## src/rtl/float_fmt_pkg.sv

```systemverilog
// Shared definitions for the small-float code format: field widths,
// decoder FSM states and the packed {e, m} code used by encoder and decoder.
package float_fmt_pkg;

  localparam int MW = 4;
  localparam int EW = 3;
  localparam int BW = 11;

  // The widest value is a full mantissa shifted by the largest exponent.
  localparam bit FMT_OK = (BW == MW + (1 << EW) - 1);

  typedef enum logic [1:0] {
    ST_IDLE  = 2'd0,
    ST_SHIFT = 2'd1,
    ST_DONE  = 2'd2
  } state_e;

  typedef struct packed {
    logic [EW-1:0] e;
    logic [MW-1:0] m;
  } float_code_t;

endpackage

```

## src/rtl/float2int_serial.sv

```systemverilog
// Serial small-float decoder: B = M << E, shifted one bit per cycle behind
// valid/ready handshakes on both sides.
module float2int_serial #(
  parameter int MW = float_fmt_pkg::MW,
  parameter int EW = float_fmt_pkg::EW,
  parameter int BW = float_fmt_pkg::BW
) (
  input  logic          clk,
  input  logic          rst,
  input  logic          in_valid,
  output logic          in_ready,
  input  logic [EW-1:0] in_e,
  input  logic [MW-1:0] in_m,
  output logic          out_valid,
  input  logic          out_ready,
  output logic [BW-1:0] out_b,
  output logic          out_noncanon
);
  import float_fmt_pkg::*;

  if (BW != MW + (1 << EW) - 1) begin : g_bw_check
    $error("float2int_serial: BW must equal MW + 2**EW - 1");
  end
  if (!FMT_OK) begin : g_pkg_check
    $error("float_fmt_pkg: BW must equal MW + 2**EW - 1");
  end

  state_e        state_q, state_d;
  logic [BW-1:0] acc_q, acc_d;
  logic [EW-1:0] cnt_q, cnt_d;
  logic          nc_q, nc_d;

  always_ff @(posedge clk) begin
    if (rst) begin
      state_q <= ST_IDLE;
      acc_q   <= '0;
      cnt_q   <= '0;
      nc_q    <= 1'b0;
    end else begin
      state_q <= state_d;
      acc_q   <= acc_d;
      cnt_q   <= cnt_d;
      nc_q    <= nc_d;
    end
  end

  always_comb begin
    state_d   = state_q;
    acc_d     = acc_q;
    cnt_d     = cnt_q;
    nc_d      = nc_q;
    in_ready  = 1'b0;
    out_valid = 1'b0;
    case (state_q)
      ST_IDLE: begin
        in_ready = !rst;
        if (in_valid) begin
          acc_d   = {{(BW-MW){1'b0}}, in_m};
          cnt_d   = in_e;
          // A canonical code with a nonzero exponent always has its mantissa MSB set.
          nc_d    = (in_e != '0) && !in_m[MW-1];
          state_d = (in_e == '0) ? ST_DONE : ST_SHIFT;
        end
      end
      ST_SHIFT: begin
        acc_d = acc_q << 1;
        cnt_d = cnt_q - 1'b1;
        if (cnt_q == EW'(1)) state_d = ST_DONE;
      end
      ST_DONE: begin
        out_valid = 1'b1;
        if (out_ready) state_d = ST_IDLE;
      end
      default: state_d = ST_IDLE;
    endcase
  end

  assign out_b        = acc_q;
  assign out_noncanon = nc_q;

endmodule
```

## config.mk

```make
export PLATFORM = asap7
export DESIGN_NAME = float2int_serial
export DESIGN_NICKNAME = d
export VERILOG_FILES = /design/src/rtl/float_fmt_pkg.sv /design/src/rtl/float2int_serial.sv
export SDC_FILE = /design/constraint.sdc
export NUM_CORES = 1
export LEC_CHECK = 0
export ABC_AREA = 1
export BUFFER_PORTS_ARGS = -buffer_cell BUFx3_ASAP7_75t_R
export CORE_AREA = 1.5 1.5 7.9 8.1
export CORNER = TC
export CTS_CLUSTER_SIZE = 25
export DETAILED_ROUTE_END_ITERATION = 10
export DIE_AREA = 0 0 9.4 9.6
export GPL_ROUTABILITY_DRIVEN = 1
export GPL_TIMING_DRIVEN = 0
export SLEW_MARGIN = 0
export SYNTH_ARGS = -nofsm -noshare
export SYNTH_HDL_FRONTEND = slang
export SYNTH_SLANG_ARGS = --single-unit
```

## constraint.sdc

```tcl
# times in ps, capacitances in fF
create_clock -name clk -period 330 [get_ports clk]
set_clock_uncertainty 10 [all_clocks]
set_input_delay 0 -clock clk [delete_from_list [all_inputs] [get_ports clk]]
set_output_delay 0 -clock clk [all_outputs]
set_load 3 [all_outputs]
```

* After elaboration in Yosys (flattened, before gate mapping)
Index checks and enable logic that the tools add are counted.
** Word-level totals
- Flip-flop bits (word level) :: 17
- Bits in latches :: 0
- Memory bits (writable) :: 0
- Memory bits (read-only) :: 0
- Bits of input ports :: 11
- Output and inout bits :: 14
- Logic and storage cells :: 32
- Memories kept :: 0
** Cells by class
- Add/sub/neg operators :: 1
- Multipliers :: 0
- Div/mod/pow operators :: 0
- $lt $le $gt $ge :: 0
- Equality and inequality tests :: 6
- Shifts and indexed selects :: 0
- Muxes and demuxes :: 11
- Bitwise operators :: 0
- Reduce and logical (&&, ||, !) cells :: 10
** Operators with widths (number)
- $pmux 11 s2 :: 1
- $mux 11 :: 1
- $mux 2 :: 4
- $ne 2x2->1 const B :: 3
- $pmux 2 s3 :: 1
- $pmux 3 s2 :: 1
- $reduce_and 2->1 :: 2
- $eq 3x1->1 const B :: 1
- $logic_not 3->1 :: 1
- $mux 3 :: 1
- $reduce_and 3->1 :: 1
- $reduce_bool 3->1 :: 1
- $sub 3x1->3 const B :: 1
- $eq 2x1->1 const B :: 1
- $eq 2x2->1 const B :: 1
- $logic_not 1->1 :: 2
- $logic_not 2->1 :: 1
- $mux 1 :: 2
- $reduce_bool 2->1 :: 1
- $logic_and 1x1->1 :: 1

* Logic depth before layout (Yosys ltp)
Gate-level depths: netlist (run 1).
- Depth after elaboration :: 4
- Gate-level depth with buffers :: 6
- Mapped depth without buffers :: 6

* Worst setup path after synthesis (run 1)
OpenSTA, ideal clock, no wires.
- Kind :: register to register
- Start point :: reg state_q[0]
- End point :: reg acc_q[3] (netlist: out_b[3])
- Setup time :: 20.6 ps
- Arrival :: 187.4 ps
- Required time :: 299.4 ps
- Setup slack :: 112.0 ps
- Cell stages (with the launch flop) :: 6
- Path buffers :: 1
- Clock period less this slack :: 218.0 ps
- Path through :: DFFHQNx1 -> INVx4 -> OAI21x1 -> BUFx6f -> AO21x1 -> AOI21x1
** Between the ends
- Cells in the longest elaborated chain, start to end :: 3
- Elaborated cells between the ends (all ways) :: 6
- Classes of those cells :: eq/ne (2); mux (1); reduce/logical (3)
** RTL lines
- start, declared :: RTL line float2int_serial.sv:28 : state_e state_q, state_d;
- start signal, assigned :: RTL line float2int_serial.sv:40 : state_q <= state_d;
- $eq 2x1->1 / $logic_not 2->1 (equally long branches) :: RTL line float2int_serial.sv:54 : case (state_q)
- $reduce_bool 2->1 (no source line) / $ne 2x2->1 (equally long branches)
- $reduce_and 2->1 (no source line)
- end signal, assigned :: RTL line float2int_serial.sv:36 : acc_q <= '0;
- end signal, assigned :: RTL line float2int_serial.sv:41 : acc_q <= acc_d;
- end, declared :: RTL line float2int_serial.sv:29 : logic [BW-1:0] acc_q, acc_d;
Several ways; a longest one is shown, not always the timed one.
A chain may end at the register's enable or synchronous reset.

* Worst setup path after layout (run 1)
Ends and elaborated chain as after synthesis.

==> results of run 1 <==
==> area by class of cell <==
cell class	instances	area, um2
multi-input cells	66	7.25
clock buffers	4	0.423
repair buffers	50	3.99
inverters	19	0.919
flip-flops and latches	17	4.96
well taps	48	1.40
plain buffers	4	0.510
fillers	227	21.8
==> registers in the layout, summed over array words and instances (netlist names) <==
register and count:
out_b 11, out_noncanon 1, state_q 2, cnt_q 3
==> metrics by stage <==
stage	power [uW]	hold slack (ps)	utilization	area (um2)	worst slack [ps]
after floorplan	114	-0.767	-	13.6	112
after global placement	126	18.3	0.415	17.1	101
after detailed placement	126	18.4	0.415	17.1	99.3
after CTS	174	7.97	0.471	19.4	81.9
after global routing	178	6.68	0.471	19.4	75.0
final	172	9.11	0.471	19.4	82.8
==> cell usage in the layout (no fill, tap or decap), types with 2 or more instances in the layout <==
master,instances
INVx1,16
NAND2x1,9
AO21x1,4
DFFHQNx1,17
BUFx6f,3
AND2x2,5
OA21x2,5
AND3x1,2
BUFx3,24
NOR2x1,6
AOI22x1,7
NAND3x1,2
OR3x1,2
BUFx2,30
NOR2x2,5
AOI21x1,10
OAI21x1,4
OR2x2,2
==> worst paths after layout <==
| path | to | slack, ps | cells after the start |
|---|---|---|---|
| min | cnt_q[2] | 9 | 5 |
| max | out_b[3] | 83 | 6 |
| max reg2reg | out_b[3] | 83 | 6 |
| min reg2reg | out_b[10] | 56 | 3 |
==> power by group through the flow <==
stage               sequential (uW)  clock [uW]  combinational [uW]
finish                         71.4        42.4                58.4
global route                   71.8        45.0                61.3
CTS                            71.4        43.3                58.7
detailed placement             74.2           0                52.0
global placement               74.0           0                51.8
floorplan                      73.6           0                40.8
==> kinds of logic after synthesis <==
kind of cell / synth area share
flops: 0.364
buf+inv: 0.105
compound gates: 0.268
simple gates: 0.263
==> what timing repair did <==
action,4_1_cts,5_1_grt
hold buffers,26,0
setup buffers,0,0
hold endpoints to repair,10,0
==> worst max-delay path: cells and delay by family (launching register included) <==
family / cells / cell delay (ps)
AOI/OAI and AO/OA: 3 / 68
buffers and inverters: 3 / 76
DFF: 1 / 81
==> per-layer routing <==
metal / track usage / vias to the layer above / share of wire
M7: 0 / - / 0
M6: 0 / 0 / 0
M5: 0.0111 / 0 / 0.042
M4: 0.0245 / 10 / 0.093
M3: 0.0757 / 41 / 0.44
M2: 0.0723 / 531 / 0.42
M1: - / 447 / -
==> impl_metrics.tcl, run 1 <==
set metrics [dict create \
    numClockSinks 17 \
    postCtsResizedCells 0 \
    p_sw_frac 0.325 \
    wl_m3_um 113 \
    yosys.cell_count.top_type "DFFHQNx1" \
    tightestPinTransition_ps 80.3 \
    critical_path.max_stage_delay_ps 81 \
    finalSetupTns_ps 0 \
    p_leak_uw 0.0175 \
    setup_viol 0 \
    startpoint "state_q[0]" \
    hp-class "input pin to flop" \
    clock_power_share 0.246 \
    fmax_mhz 4050 \
    vias 1029 \
    drcViolationCount 0 \
    routed_wl_um 259 \
    r2r-start "state_q[0]" \
    avgRoutedWirePerCell_um 1.25 \
    grt_max_degree 11 \
    port_buffers 24 \
    fin_crit_sh 0.749 \
    ys_top_cells_by_count "17 x DFFHQNx1, 16 x INVx1, 10 x AOI21x1" \
    dieArea_um2 90.2 \
    synth_area_leaders "DFFHQNx1 36%, AOI21x1 8.6%, AOI22x1 7.5%" \
    postRouteAntennaNets 0 \
    critPathKind "flop to flop" \
    layout.cells.non_filler 208 \
    core_um2 41.3 \
    hold_violations 0 \
    cts_tree "done" \
    synthArstFlopShare 0 \
    cts_max_level 1 \
    fin_crit_ps 247 \
    synthFlopType "DFFHQNx1" \
    power.share.sequential 0.415 \
    drive_gt1_frac 0.500 \
    cp_max_fo 10 \
    p_sw_uw 55.9 \
    power_per_cell_area_nw_per_um2 8850 \
    report.final.slew_viol_count 0 \
    nNetsFinal 172 \
    synth_seq_area_share 0.364 \
    dp.cells 178 \
    crit_path_end_kind "flop" \
    synth_top_area_cell "DFFHQNx1" \
    synth_warnings 1 \
    vdd_ir_drop_max_uv 1550 \
    yosysUniqueCellTypes 23 \
    maxCapViolCount 0 \
    drtIter0Drc 19 \
    intPower_uw 116 \
    grt.total_usage 0.0377 \
    m4_length_um 24 \
    worstSetupStartpointType "flop" \
    required_ps 355 \
    netlist_area_um2 13.6 \
    syn_to_final_growth_pct 42.7 \
    root_buffer "BUFx2" \
    rows 24 \
    wl_m2_um 109 \
    numCtsBuffers 3 \
    synth_area_per_cell_um2 0.129 \
    clk_pin_slew_ps 31 \
    antenna_cells 0 \
    io_pins 25 \
    yosysTopAreaCellShare 0.364 \
    slew-limit-headroom 0.749 \
    clockBufferDepth 2 \
    syn_inst 106 \
    rsz0062_at_grt "no" \
    dieHeight_um 9.60 \
    drt_pre_antenna_iters 2 \
    initial_core_util 0.330 \
    grt_pass1_vias 1046 \
    gp_congestion 0.485 \
    ys_ff_latch 17 \
    grt_overflow 0 \
    grt_pass1_wl_um 434 \
    syn-num-nets 117 \
    hp-start "in_e[2]" \
    status "finished, final reports clean" \
    pwr-share-comb 0.339 \
    vias_per_cell 4.95 \
    cp.arrival_ps 273 \
    crit_chain "INVx4, OAI21x1, BUFx6f, AO21x1, AOI21x1, BUFx2" \
    crit_slowest_cell "DFFHQNx1" \
    dp_hpwl_um 197 \
    die_w_um 9.40 \
    clk_latency_ps 45 \
]
No activity file was read; power rests on OpenSTA's default activity.
==> run 2: changes to the inputs <==
ABC_AREA = 0   (was 1)
CORE_AREA = 1.5 1.5 7.7 7.9   (was 1.5 1.5 7.9 8.1)
DIE_AREA = 0 0 9.2 9.4   (was 0 0 9.4 9.6)
clock period = 240 ps   (was 330 ps; I/O delays follow)
==> impl_metrics.tcl, run 2 <==
set metrics [dict create \
    p_leak_uw 0.0170 \
    synth_warnings 1 \
    fin_hold_ws_ps 1.06 \
    grt_pass1_vias 1057 \
    multi_input_area_um2 6.31 \
    postRouteAntennaNets 0 \
    dieHeight_um 9.40 \
    cts_max_level 1 \
    setup_viol 0 \
    m4_usage 0.0222 \
    hp-class "input pin to flop" \
    synth_xor_area_frac 0.0136 \
    ys_ff_latch 17 \
    fmax_mhz 4300 \
    m3_usage 0.0870 \
    wl_m3_um 144 \
    rsz0062_at_grt "no" \
    grt.total_usage 0.0407 \
    power_per_cell_area_nw_per_um2 12200 \
    m4_length_um 19 \
    crit_chain "BUFx4f, BUFx2, AND3x1, BUFx3" \
    avgRoutedWirePerCell_um 1.40 \
    ys_top_cells_by_count "17 x DFFHQNx1, 17 x INVx1, 10 x AND2x2" \
    yosysUniqueCellTypes 26 \
    clk_latency_ps 44 \
    crit_slowest_cell "DFFHQNx1" \
    hold_path_depth 5 \
    syn-num-nets 115 \
    p_total_uw 220 \
    synth_fa_ha_area_frac 0 \
    port_buffers 24 \
    tightestPinTransition_ps 55.9 \
    r2r.worst_path.cells 6 \
    hold_end "state_q[1]" \
    wl_m2_um 103 \
    numClockSinks 17 \
    yosys.area_share.simple 0.259 \
    drt_pre_antenna_iters 2 \
    vias_per_cell 5.31 \
    netlist_area_um2 12.8 \
    worstReg2RegEnd "state_q[1]" \
    finalSetupTns_ps 0 \
    yosysTopAreaCellShare 0.386 \
    rows 23 \
    synthFlopType "DFFHQNx1" \
    required_ps 230 \
    top_usage_layer "M3" \
    layout_common_cells "29 x BUFx3, 22 x BUFx2, 17 x INVx1, 17 x DFFHQNx1, 10 x AND2x2" \
    critPathKind "flop to output pin" \
    cp_num_buf_inv 3 \
    dieArea_um2 86.5 \
    slew-limit-headroom 0.825 \
    r2r-start "state_q[1]" \
    synth_area_leaders "DFFHQNx1 39%, AND2x2 6.8%, AO32x1 6.4%" \
    synth_comb_area_leader "simple AND/OR/NAND/NOR gates" \
    maxCapViolCount 0 \
    synthArstFlopShare 0 \
    cp.arrival_ps 223 \
    fin_crit_ps 233 \
    nNetsFinal 164 \
    clockBufferDepth 2 \
    startpoint "state_q[1]" \
    cts_tree "done" \
    routed_wl_um 278 \
    hold_violations 0 \
    cp_top_family "buffers and inverters" \
    root_buffer "BUFx2" \
    n_fill_cell 220 \
    hp-start "rst" \
    grt_max_degree 11 \
    dp_hpwl_um 214 \
    grt_overflow 0 \
    seqCellArea_um2 4.96 \
    synth_compound_area_frac 0.219 \
    drcViolationCount 0 \
    initial_core_util 0.336 \
    vias 1051 \
    gp_congestion 0.473 \
    clk_pin_slew_ps 31 \
    cp_max_fo 10 \
    status "finished, final reports clean" \
    layout_commonest_cell "BUFx3" \
    drtIter0Drc 23 \
    die_w_um 9.20 \
    largest_reg_flops 11 \
    antenna_cells 0 \
    syn_to_final_growth_pct 40.4 \
    io_pins 25 \
    numCtsBuffers 3 \
    synth_area_per_cell_um2 0.124 \
    fin_crit_sh 0.969 \
    drive_gt1_frac 0.513 \
    use_m2 0.0770 \
    worst-r2r-setup-slack_ps 16 \
    worstSetupStartpointType "flop" \
    synth_top_area_cell "DFFHQNx1" \
    syn_inst 104 \
    grt_pass1_wl_um 457 \
    vdd_ir_drop_max_uv 3790 \
    crit_path_end_kind "output pin" \
    core_um2 38.2 \
    report.final.slew_viol_count 0 \
    critical_path.max_stage_delay_ps 62 \
    synth_seq_area_share 0.386 \
]
==> run 2: cell type report <==
type / count / area share
buffer: 5 / 0.0307
clock buffer: 4 / 0.0162
inverter: 19 / 0.0485
multi-input combinational: 62 / 0.350
sequential: 17 / 0.275
tap: 46 / 0.0744
timing repair buffer: 45 / 0.205
==> run 2: where the power goes <==
| part | internal (uW) | switching (uW) | leakage, uW |
|---|---|---|---|
| registers | 93.4 | 5.87 | 0.00379 |
| clock network | 17.0 | 26.7 | 0.000273 |
| logic | 41.4 | 35.1 | 0.0129 |
==> run 2: worst max path at each step <==
stage,slack (ps),end,cells past startpoint
2_1_floorplan,38,state_q[1],5
3_3_place_gp,27,state_q[1],5
3_5_place_dp,25,state_q[1],5
4_1_cts,5,state_q[1],7
5_1_grt,0.3,in_ready,4
6_report,7,in_ready,4
==> run 2: repair_timing <==
item,in CTS,in global routing
gates resized for setup,0,0
endpoints found under the setup margin,1,1
hold endpoints to repair,9,0
setup buffers,1,4
pin swaps,0,0
hold buffers,16,0
==> run 2: cells by family after synthesis <==
family,Yosys count
buffers and inverters,25
AND/OR/NAND/NOR,36
AO/OA/AOI/OAI,25
flip-flops,17
XOR/XNOR,1
==> run 2: worst register-to-register path, stage by stage (launching register included) <==
cell and delay [ps]:
DFFHQNx1 62, BUFx3 24, INVx1 12, AO21x2 41, OR3x1 37, AOI21x1 13
BUFx2 19
==> run 2: layer usage <==
metal / vias to the layer above / part of all wire
M1: 447 / -
M2: 543 / 0.37
M3: 44 / 0.52
M4: 17 / 0.068
M5: 0 / 0.040
M6: 0 / 0
M7: - / 0
==> run 2: through the flow <==
| step | instances | area, um2 | worst slack [ps] | util |
|---|---|---|---|---|
| floorplan | 104 | 12.8 | 37.6 | - |
| global placement | 174 | 16.3 | 27.4 | 0.426 |
| detailed placement | 174 | 16.3 | 25.3 | 0.426 |
| CTS | 195 | 17.8 | 4.97 | 0.466 |
| global route | 198 | 18.0 | 0.341 | 0.472 |
| finish | 198 | 18.0 | 7.44 | 0.472 |
